`src/rtl/ps2_host_tx.sv`:
```
// PS/2 host-to-device transmitter: inhibit, start, 8 data LSB first, odd parity, stop, then device ack.
// One byte per frame; tx_valid is taken only while tx_ready, nothing is queued while busy.
module ps2_host_tx #(
  parameter int CLK_HZ     = 13000000,
  parameter int INHIBIT_US = 110,
  parameter int TIMEOUT_US = 15000
) (
  input  logic       clk_sys,
  input  logic       reset_n,
  input  logic [7:0] tx_data,
  input  logic       tx_valid,
  output logic       tx_ready,
  output logic       tx_busy,
  output logic       tx_done,
  output logic       tx_error,
  input  logic       ps2_clk_i,
  input  logic       ps2_data_i,
  output logic       ps2_clk_oe,
  output logic       ps2_data_oe
);

  localparam int INH_CYC = CLK_HZ / 1000000 * INHIBIT_US;
  localparam int TO_CYC  = CLK_HZ / 1000000 * TIMEOUT_US;
  localparam int CW      = $clog2(TO_CYC);

  localparam logic [CW-1:0] INH_PRE  = CW'(INH_CYC - 2);
  localparam logic [CW-1:0] INH_LAST = CW'(INH_CYC - 1);
  localparam logic [CW-1:0] TO_LAST  = CW'(TO_CYC - 1);

  typedef enum logic [2:0] {
    ST_IDLE,
    ST_INHIBIT,
    ST_RELEASE,
    ST_DATA,
    ST_ACK,
    ST_WAIT_IDLE
  } state_t;

  state_t        state, state_nxt;
  logic [CW-1:0] cnt, cnt_nxt;
  logic [3:0]    idx, idx_nxt;
  logic [9:0]    frame, frame_nxt;
  logic          ack_ok, ack_nxt;
  logic          clk_oe_nxt, data_oe_nxt, done_nxt, err_nxt;
  logic          clk_s1, clk_s2, clk_d, data_s1, data_s2;
  logic          fall;

  assign fall     = clk_d & ~clk_s2;
  assign tx_ready = (state == ST_IDLE);
  assign tx_busy  = ~tx_ready;

  always_ff @(posedge clk_sys or negedge reset_n) begin
    if (!reset_n) begin
      clk_s1      <= 1'b1;
      clk_s2      <= 1'b1;
      clk_d       <= 1'b1;
      data_s1     <= 1'b1;
      data_s2     <= 1'b1;
      state       <= ST_IDLE;
      cnt         <= '0;
      idx         <= '0;
      frame       <= '0;
      ack_ok      <= 1'b0;
      ps2_clk_oe  <= 1'b0;
      ps2_data_oe <= 1'b0;
      tx_done     <= 1'b0;
      tx_error    <= 1'b0;
    end else begin
      clk_s1      <= ps2_clk_i;
      clk_s2      <= clk_s1;
      clk_d       <= clk_s2;
      data_s1     <= ps2_data_i;
      data_s2     <= data_s1;
      state       <= state_nxt;
      cnt         <= cnt_nxt;
      idx         <= idx_nxt;
      frame       <= frame_nxt;
      ack_ok      <= ack_nxt;
      ps2_clk_oe  <= clk_oe_nxt;
      ps2_data_oe <= data_oe_nxt;
      tx_done     <= done_nxt;
      tx_error    <= err_nxt;
    end
  end

  always_comb begin
    state_nxt   = state;
    cnt_nxt     = cnt;
    idx_nxt     = idx;
    frame_nxt   = frame;
    ack_nxt     = ack_ok;
    clk_oe_nxt  = ps2_clk_oe;
    data_oe_nxt = ps2_data_oe;
    done_nxt    = 1'b0;
    err_nxt     = 1'b0;

    case (state)
      ST_IDLE: begin
        if (tx_valid) begin
          frame_nxt   = {1'b1, ~^tx_data, tx_data};
          cnt_nxt     = '0;
          clk_oe_nxt  = 1'b1;
          data_oe_nxt = 1'b0;
          state_nxt   = ST_INHIBIT;
        end
      end
      ST_INHIBIT: begin
        cnt_nxt = cnt + CW'(1);
        // start bit is registered one cycle early so it overlaps the last inhibit cycle
        if (cnt == INH_PRE) data_oe_nxt = 1'b1;
        if (cnt == INH_LAST) begin
          clk_oe_nxt = 1'b0;
          cnt_nxt    = '0;
          state_nxt  = ST_RELEASE;
        end
      end
      ST_RELEASE: begin
        cnt_nxt   = cnt + CW'(1);
        idx_nxt   = '0;
        state_nxt = ST_DATA;
      end
      ST_DATA: begin
        cnt_nxt = cnt + CW'(1);
        if (fall) begin
          data_oe_nxt = ~frame[idx];
          idx_nxt     = idx + 4'd1;
          if (idx == 4'd9) state_nxt = ST_ACK;
        end
      end
      ST_ACK: begin
        cnt_nxt = cnt + CW'(1);
        if (fall) begin
          ack_nxt   = ~data_s2;
          state_nxt = ST_WAIT_IDLE;
        end
      end
      ST_WAIT_IDLE: begin
        cnt_nxt = cnt + CW'(1);
        if (clk_s2 && data_s2) begin
          done_nxt  = ack_ok;
          err_nxt   = ~ack_ok;
          state_nxt = ST_IDLE;
        end
      end
      default: state_nxt = ST_IDLE;
    endcase

    // a stalled device must not hold the bus forever
    if ((state != ST_IDLE) && (state != ST_INHIBIT) && (cnt == TO_LAST)) begin
      state_nxt   = ST_IDLE;
      clk_oe_nxt  = 1'b0;
      data_oe_nxt = 1'b0;
      done_nxt    = 1'b0;
      err_nxt     = 1'b1;
    end
  end

endmodule

```
`config.mk`:
```
export PLATFORM = asap7
export DESIGN_NAME = ps2_host_tx
export DESIGN_NICKNAME = d
export VERILOG_FILES = /design/src/rtl/ps2_host_tx.sv
export SDC_FILE = /design/constraint.sdc
export NUM_CORES = 1
export LEC_CHECK = 0
export ABC_AREA = 1
export BUFFER_PORTS_ARGS = -buffer_cell BUFx4_ASAP7_75t_R
export CORE_UTILIZATION = 65
export CORNER = BC
export CTS_BUF_LIST = BUFx8_ASAP7_75t_R
export DETAILED_ROUTE_END_ITERATION = 12
export GPL_TIMING_DRIVEN = 0
export PLACE_DENSITY = 0.86
export SETUP_SLACK_MARGIN = 20.0
export SYNTH_ARGS = -nofsm -noshare
export SYNTH_HDL_FRONTEND = slang
export SYNTH_SLANG_ARGS = --single-unit
```
`constraint.sdc`:
```
# times in ps, capacitances in fF
create_clock -name clk_sys -period 500 [get_ports clk_sys]
set_clock_uncertainty 20 [all_clocks]
set_input_delay 150 -clock clk_sys [delete_from_list [all_inputs] [get_ports clk_sys]]
set_output_delay 150 -clock clk_sys [all_outputs]
set_load 1 [all_outputs]
```
==> impl_metrics.yaml, run 1 <==
place:
  hpwl_um: 605
  port_buffers: 17
  gp_congestion: 0.547
  post_dp_cell_area_um2: 53.6
timing:
  relSlewSlack_pct: 69.7
  fin_crit_sh_pct: 73.1
  fin_setup_tns_ps: 0
  hold_viol_final: 0
  setup-violations-final: 0
  fin_crit_ps: 365
  worst_pin_slew_ps: 97.1
  fmax_mhz: 2740
  grt_setup_unrepaired: "false"
  maxSlewViolCount: 0
global_routing:
  grt_max_degree: 46
  grt_use_total_pct: 8.62
  grt.overflow.total: 0
  grt_pass1_vias: 2925
  grt_pass1_wl_um: 1270
routing:
  antenna_left: 0
  wl_per_cell_um: 1.54
  drt_iter0_markers: 99
  dr.pass1.iters: 3
  vias: 2953
  wl_um: 745
  drcViolationCount: 0
  routed_via_density: 6.09
yosys:
  ys.flop_type: "DFFASRHQNx1"
  ys_warn_count: 1
  synth_area_leaders: "DFFASRHQNx1, NAND2x1, NOR2x1"
  synth_seq_cells: 45
  synth-seq-area-share_pct: 35.4
  yosysMostFrequentCell: "NAND2x1"
  ys_top_cells_by_count: "NAND2x1, INVx1, DFFASRHQNx1, NOR2x1, AO21x1"
  synthCells: 355
  synthArstFlopShare_pct: 100
  yosysUniqueCellTypes: 35
  synth_top_area_share_pct: 35.4
  synth_area_leader_cell: "DFFASRHQNx1"
  netlist_area_um2: 48.1
  postSynthAreaPerCell_um2: 0.136
clock_network:
  cts.sinks: 45
  cts_setup_buffers: 0
  cts_tree: "done"
  cts_max_level: 2
  cts_resized: 0
  clk_pin_slew_ps: 14
  root_buffer: "BUFx8"
  clk_latency_ps: 37
  hold_buffers: 0
  clock_path_buffers: 2
  cts_buffers: 5
pwr:
  peakVddDrop_v: 0.00323
  power_density_mw_per_mm2: 12000
  p_leak_nw: 28.4
layout:
  syn_to_final_growth_pct: 13.4
  layout-drive-gt1-share_pct: 22.2
  final_area_um2: 54.6
  diodes: 0
  fillers: 371
  nets: 436
worst_setup_path:
  worstSetupEndpointType: "primary output"
  start_kind: "flip-flop"
  worstPathRequired_ps: 330
  criticalPathCategory: "flip-flop to primary output"
  cp_max_fo: 10
  worstPathArrival_ps: 195
floorplan:
  start_util_pct: 67.4
  die_h_um: 10.6
  core.rowCount: 31
  ioPinCount: 19
  fp.coreArea_um2: 71.4
  dieArea_um2: 112
  fp.dieW_um: 10.6
outcome:
  status: "complete, no violations"
hold_path:
  hold_class: "flip-flop to flip-flop"
flow_run:
  drv_cap: 0
-- critical path, stage by stage, from the launching register on --
cell and delay (ps):
DFFASRHQNx1 61, NAND2x2 27, NOR2x2 15, BUFx2 26, INVx1 9, BUFx4 18
-- state kept, by name, indices dropped and copies added, names as in the netlist, 3 cells and up --
| register | count |
|---|---|
| cnt | 18 |
| frame | 10 |
| idx | 4 |
| state | 3 |
-- through the flow --
stage	utilization, %	cells	hold WS, ps	power [W]	setup WS [ps]
3_3_place_gp	75.1	478	11.1	0.000561	178
6_report	76.5	485	10.8	0.000656	135
4_1_cts	76.5	485	11.5	0.000658	136
2_1_floorplan	-	399	10.8	0.000518	194
5_1_grt	76.5	485	12.4	0.000677	129
3_5_place_dp	75.1	478	11.5	0.000565	177
-- placed cells by master (no fill, tap or decap), drive strengths merged --
cell / count
DFFASRHQN: 45
NOR2: 60
TIEHI: 45
AO21: 22
AO22: 2
NAND3: 11
OAI21: 19
NAND2: 51
XOR2: 17
OR4: 3
AOI21: 12
OR3: 1
AND4: 2
OAI22: 1
OR2: 1
OA21: 2
AND3: 19
AOI211: 1
XNOR2: 1
AND2: 12
BUF: 35
INV: 54
NOR3: 7
-- per-layer routing --
metal  GRT usage (%)  vias up  wire length [um]
M1                 -     1191                 -
M2              17.4     1623               259
M3              20.5      115               425
M4              1.63       24                41
M5              1.74        0                18
M6                 0        0                 0
M7                 0        -                 0
-- logic make-up after synthesis --
logic type	Yosys count	share of synthesized area [%]
buffers and inverters	65	8.51
other	1	0.0909
AOI/OAI and AO/OA	59	13.1
and+or+nand+nor	167	36.7
xor gates and xnor gates	18	6.12
DFF	45	35.4
-- worst paths after layout --
kind | slack, ps | end | cells past startpoint | from
worst min-delay path | 11 | data_s2 | 1 | data_s1
worst max register to register | 262 | cnt[1] | 8 | cnt[12]
min in group asynchronous | 103 | cnt[4] | 1 | reset_n
worst min register to register | 11 | data_s2 | 1 | data_s1
max in group asynchronous | 301 | clk_s2 | 1 | reset_n
worst max-delay path | 135 | tx_busy | 5 | state[2]
-- power breakdown --
group	switching, W	total, W	internal [W]	leakage (nW)
Sequential	0.0000244	0.000177	0.000153	4.88
Clock	0.0000449	0.0000920	0.0000471	0.843
Combinational	0.000232	0.000387	0.000155	22.6
-- layout make-up --
type | instances | area [um^2] | area share (%)
plain buffers | 13 | 1.62 | 2.96
clock buffers | 5 | 0.875 | 1.60
clock inverters | 2 | 0.131 | 0.240
inverters | 52 | 2.48 | 4.54
multi-input cells | 244 | 26.9 | 49.3
flip-flops and latches | 45 | 17.1 | 31.2
well taps | 62 | 1.81 | 3.31
tie cells | 45 | 1.97 | 3.60
repair buffers | 17 | 1.74 | 3.18
Note: power is estimated with default switching activity, not from simulation.
==> run 2: changes to the inputs <==
CORE_UTILIZATION = 63   (was 65)
PLACE_DENSITY = 0.84   (was 0.86)
clock period = 339 ps   (was 500 ps; I/O delays follow)
==> run 2 against run 1 <==
Compared with the run above: routed wire length increased by 1.1%; largest cell class unchanged; global-route usage rose by 0.13 points; highest routed layer unchanged; core utilization shrank 3.1 points.
==> impl_metrics.yaml, run 2 (synthesis results as in run 1) <==
hold_path:
  holdPathEnd: "clk_s2"
  min_delay_path_depth: 1
  hp-start: "clk_s1"
  hold_class: "flip-flop to flip-flop"
floorplan:
  fp.dieW_um: 10.7
  dieArea_um2: 115
  core.rowCount: 32
  fp.coreArea_um2: 75.1
  die_h_um: 10.7
  start_util_pct: 64.1
  ioPinCount: 19
clock_network:
  hold_buffers: 0
  cts_tree: "done"
  clk_pin_slew_ps: 14
  cts_buffers: 5
  cts_max_level: 2
  cts_resized: 0
  cts.sinks: 45
  clk_latency_ps: 38
  clock_path_buffers: 2
  root_buffer: "BUFx8"
  cts_setup_buffers: 0
global_routing:
  grt_max_degree: 46
  grt_pass1_vias: 2903
  grt_use_total_pct: 8.75
  use_m2_pct: 18.4
  m3_usage_pct: 20.2
  use_m4_pct: 1.79
  grt_pass1_wl_um: 1290
  grt.overflow.total: 0
  grt-busiest-layer: "M3"
pwr:
  p_leak_nw: 28.9
  power_density_mw_per_mm2: 17800
  peakVddDrop_v: 0.00469
timing:
  relSlewSlack_pct: 73.0
  holdWs_ps: 10.7
  worst_pin_slew_ps: 86.2
  maxSlewViolCount: 0
  grt_setup_unrepaired: "false"
  hold_viol_final: 0
  fin_setup_tns_ps: 0
  fin_crit_sh_pct: 91.2
  setup-violations-final: 0
  fmax_mhz: 3240
  fin_crit_ps: 309
layout:
  largest_register_ff_count: 18
  layout_common_cells: "NAND2x1, INVx1, NOR2x1, DFFASRHQNx1, TIEHIx1"
  diodes: 0
  final_area_um2: 55.1
  reg_top3: "cnt: 18 flops, frame: 10 flops, idx: 4 flops"
  largest-register: "cnt"
  nets: 441
  final_common_cell: "NAND2x1"
  syn_to_final_growth_pct: 14.5
  fillers: 385
  layout-drive-gt1-share_pct: 23.1
worst_setup_path:
  critical_path.top_delay_family: "flip-flops"
  r2r_cells: 8
  worstSetupEndpointType: "primary output"
  rrSetupSlack_ps: 101
  criticalPathCategory: "flip-flop to primary output"
  worst-path-buf-inv: 3
  path_cells: "NAND2x2 -> NOR2x2 -> BUFx2 -> INVx1 -> BUFx4"
  cp_max_fo: 10
  worstReg2RegEnd: "cnt[1]"
  worstPathArrival_ps: 187
  r2r-start: "cnt[12]"
  cp_slowest_cell: "DFFASRHQNx1"
  worstPathRequired_ps: 217
  max_stage_delay_ps: 56
  start_kind: "flip-flop"
routing:
  antenna_left: 0
  vias: 3012
  wl_per_cell_um: 1.53
  drt_iter0_markers: 80
  routed_via_density: 6.11
  wl_um: 753
  dr.pass1.iters: 3
  drcViolationCount: 0
place:
  port_buffers: 17
  hpwl_um: 610
  gp_congestion: 0.539
  post_dp_cell_area_um2: 53.7
flow_run:
  drv_cap: 0
outcome:
  status: "complete, no violations"
## run 2: cell types whose count changed in the layout (fill, tap and decap cells not counted), sizes merged
| cell | delta |
|---|---|
| BUF | +5 |
| INV | +1 |
## run 2: area by class of cell
| class | instances | area [um^2] | area share, % |
|---|---|---|---|
| Tap cell | 64 | 1.87 | 3.38 |
| Tie cell | 45 | 1.97 | 3.57 |
| Clock buffer | 5 | 0.875 | 1.59 |
| Clock inverter | 3 | 0.160 | 0.291 |
| Timing Repair Buffer | 22 | 2.17 | 3.94 |
| Sequential cell | 45 | 17.1 | 30.9 |
| Inverter | 52 | 2.48 | 4.49 |
| Buffer | 13 | 1.62 | 2.93 |
| Multi-Input combinational cell | 244 | 26.9 | 48.9 |
## run 2: metal layers
layer	vias up	wire length [um]	part of all wire, %
M4	21	51	6.8
M1	1199	-	-
M3	116	422	56
M2	1676	262	35
M6	0	0	0
M7	-	0	0
M5	0	17	2.3
## run 2: worst max-delay path by stage
stage | cells after the start | start | to
after floorplan | 7 | tx_valid | cnt[12]
after global placement | 5 | state[2] | tx_busy
after detailed placement | 5 | state[2] | tx_busy
after CTS | 5 | state[2] | tx_busy
after global routing | 5 | state[2] | tx_busy
final | 5 | state[2] | tx_busy
## run 2: power by group
part	internal [W]	leakage (nW)	switching, W	total [W]
logic	0.000238	23.1	0.000346	0.000585
clock network	0.0000696	0.843	0.0000684	0.000138
registers	0.000226	4.88	0.0000342	0.000260
total	0.000533	28.9	0.000449	0.000982
## run 2: metrics by stage
step | worst slack (ps) | total power, W | util, % | cells
after floorplan | 81.1 | 0.000764 | - | 399
after global placement | 65.4 | 0.000828 | 71.4 | 480
after detailed placement | 64.1 | 0.000835 | 71.4 | 480
after CTS | 23.3 | 0.000972 | 72.8 | 488
after global routing | 22.9 | 0.00102 | 73.4 | 493
final | 29.9 | 0.000982 | 73.4 | 493
## run 2: worst reg2reg max path, stage by stage (launching register included)
cell and delay (ps):
DFFASRHQNx1 60, NAND2x1 22, NOR2x1 12, NAND2x1 17
NOR3x1 12, OAI21x1 26, NOR2x2 21, BUFx12f 22
NOR2x2 13
==> run 3: changes to the inputs <==
--- a/config.mk
+++ b/config.mk
@@ -13,4 +13,5 @@
 export DETAILED_ROUTE_END_ITERATION = 12
 export GPL_TIMING_DRIVEN = 0
+export HOLD_SLACK_MARGIN = 10.0
 export PLACE_DENSITY = 0.84
 export SETUP_SLACK_MARGIN = 20.0
==> constraint.sdc (replaced) <==
# times in ps, capacitances in fF
create_clock -name clk_sys -period 339 [get_ports clk_sys]
set_clock_uncertainty 20 [all_clocks]
set_input_delay 33.9 -clock clk_sys [delete_from_list [all_inputs] [get_ports clk_sys]]
set_output_delay 33.9 -clock clk_sys [all_outputs]
set_load 1 [all_outputs]
==> run 3 against run 2 <==
Compared with the run above: critical path depth unchanged; core utilization is 1.4 points higher; sequential share of layout area decreased by 0.56 points; global-route usage rose by 0.33 points; non-clock buffer count rose by 15; worst hold slack lost 0.47 ps; sequential cell count unchanged; cell area grew 1.9%; die area unchanged; fmax is 24% higher; register-to-register slack hardly changed; power shrank 0.73%.
==> impl_metrics.yaml, run 3 (synthesis results as in run 1) <==
outcome:
  status: "complete, no violations"
routing:
  m2_length_um: 274
  wl_um: 779
  antenna_left: 0
  wl_m4_um: 48
  wl_m3_um: 434
  drcViolationCount: 0
  vias: 3085
  drt_iter0_markers: 70
  wl_per_cell_um: 1.53
  dr.pass1.iters: 3
  routed_via_density: 6.07
floorplan:
  dieArea_um2: 115
  die_h_um: 10.7
  fp.dieW_um: 10.7
  core.rowCount: 32
  start_util_pct: 64.1
  fp.coreArea_um2: 75.1
  ioPinCount: 19
layout:
  syn_to_final_growth_pct: 16.7
  nets: 456
  layout-drive-gt1-share_pct: 25.7
  largest-register: "cnt"
  final_core_utilization_pct: 74.8
  final_common_cell: "NAND2x1"
  final_area_um2: 56.2
  largest_register_ff_count: 18
  diodes: 0
  layout_common_cells: "NAND2x1, INVx1, NOR2x1, DFFASRHQNx1, TIEHIx1"
  reg_top3: "cnt: 18 flops, frame: 10 flops, idx: 4 flops"
  stdcell_count: 508
global_routing:
  grt_use_total_pct: 9.08
  grt_pass1_vias: 3004
  grt.overflow.total: 0
  grt_max_degree: 41
  grt_pass1_wl_um: 1330
  use_m4_pct: 1.69
  grt-busiest-layer: "M3"
  m3_usage_pct: 21.2
  use_m2_pct: 18.8
worst_setup_path:
  worstPathRequired_ps: 285
  r2r-start: "cnt[12]"
  worstSetupEndpointType: "primary output"
  max_stage_delay_ps: 61
  worstPathArrival_ps: 196
  cp_slowest_cell: "DFFASRHQNx1"
  criticalPathCategory: "flip-flop to primary output"
  critical_path.startpoint: "state[2]"
  start_kind: "flip-flop"
  cp_max_fo: 10
  path_cells: "NAND2x2 -> NOR2x2 -> BUFx2 -> INVx1 -> BUFx4"
place:
  post_dp_cell_area_um2: 53.7
  hpwl_um: 610
  post-place-cells: 480
  port_buffers: 17
  gp_congestion: 0.539
timing:
  hold_viol_final: 0
  maxSlewViolCount: 0
  worst_pin_slew_ps: 128
  fin_crit_sh_pct: 73.6
  fin_crit_ps: 250
  grt_setup_unrepaired: "false"
  fmax_mhz: 4010
  relSlewSlack_pct: 60.1
  fin_setup_tns_ps: 0
  setup-violations-final: 0
clock_network:
  cts_setup_buffers: 0
  cts_max_level: 2
  cts.sinks: 45
  clk_latency_ps: 37
  clk_pin_slew_ps: 15
  root_buffer: "BUFx8"
  clock_path_buffers: 2
  cts_buffers: 5
  cts_tree: "done"
pwr:
  peakVddDrop_v: 0.00460
  power_density_mw_per_mm2: 17400
  p_leak_nw: 29.3
flow_run:
  drv_cap: 0
hold_path:
  hold_class: "primary input to async pin"
-- run 3: timing repair --
action / 4_1_cts / 5_1_grt
endpoints found under the hold margin: 55 / 0
setup endpoints to repair: 0 / 0
hold buffers: 20 / 0
gates resized for setup: 0 / 0
-- run 3: metrics by stage --
| step | power, W | hold slack (ps) | setup slack (ps) |
|---|---|---|---|
| 2_1_floorplan | 0.000764 | -11.9 | 123 |
| 3_3_place_gp | 0.000828 | 11.3 | 106 |
| 3_5_place_dp | 0.000835 | 11.2 | 105 |
| 4_1_cts | 0.000977 | 11.3 | 91.1 |
| 5_1_grt | 0.00101 | 11.5 | 82.9 |
| 6_report | 0.000975 | 10.3 | 89.4 |
-- run 3: worst paths after layout --
path	endpoint	slack, ps	cells past startpoint
max	tx_busy	89	5
min	clk_d	10	4
min in group clk_sys	clk_s2	11	1
min reg2reg	clk_s2	11	1
max in group asynchronous	cnt[0]	214	5
max reg2reg	cnt[1]	101	8
-- run 3: where the power goes --
| part | switching (W) | leakage (nW) | internal (W) |
|---|---|---|---|
| Combinational | 0.000344 | 23.5 | 0.000232 |
| Sequential | 0.0000362 | 4.88 | 0.000226 |
| Clock | 0.0000674 | 0.843 | 0.0000696 |
| Total | 0.000448 | 29.3 | 0.000527 |
-- run 3: cell type report --
cell class | count | area (um^2)
Buffer | 13 | 1.62
Clock buffer | 5 | 0.875
Clock inverter | 3 | 0.160
Fill cell | 383 | 19.0
Inverter | 52 | 2.48
Multi-Input combinational cell | 244 | 26.9
Sequential cell | 45 | 17.1
Tap cell | 64 | 1.87
Tie cell | 45 | 1.97
Timing Repair Buffer | 37 | 3.19
-- run 3: critical path, delay by kind of cell, from the launching register on --
kind / cells / cell delay (ps)
DFF: 1 / 61
buffers and inverters: 3 / 53
and+or+nand+nor: 2 / 41
-- run 3: layer usage --
| metal | part of all wire (%) | vias up |
|---|---|---|
| M7 | 0 | - |
| M6 | 0 | 0 |
| M5 | 2.8 | 0 |
| M4 | 6.2 | 21 |
| M3 | 56 | 122 |
| M2 | 35 | 1713 |
| M1 | - | 1229 |
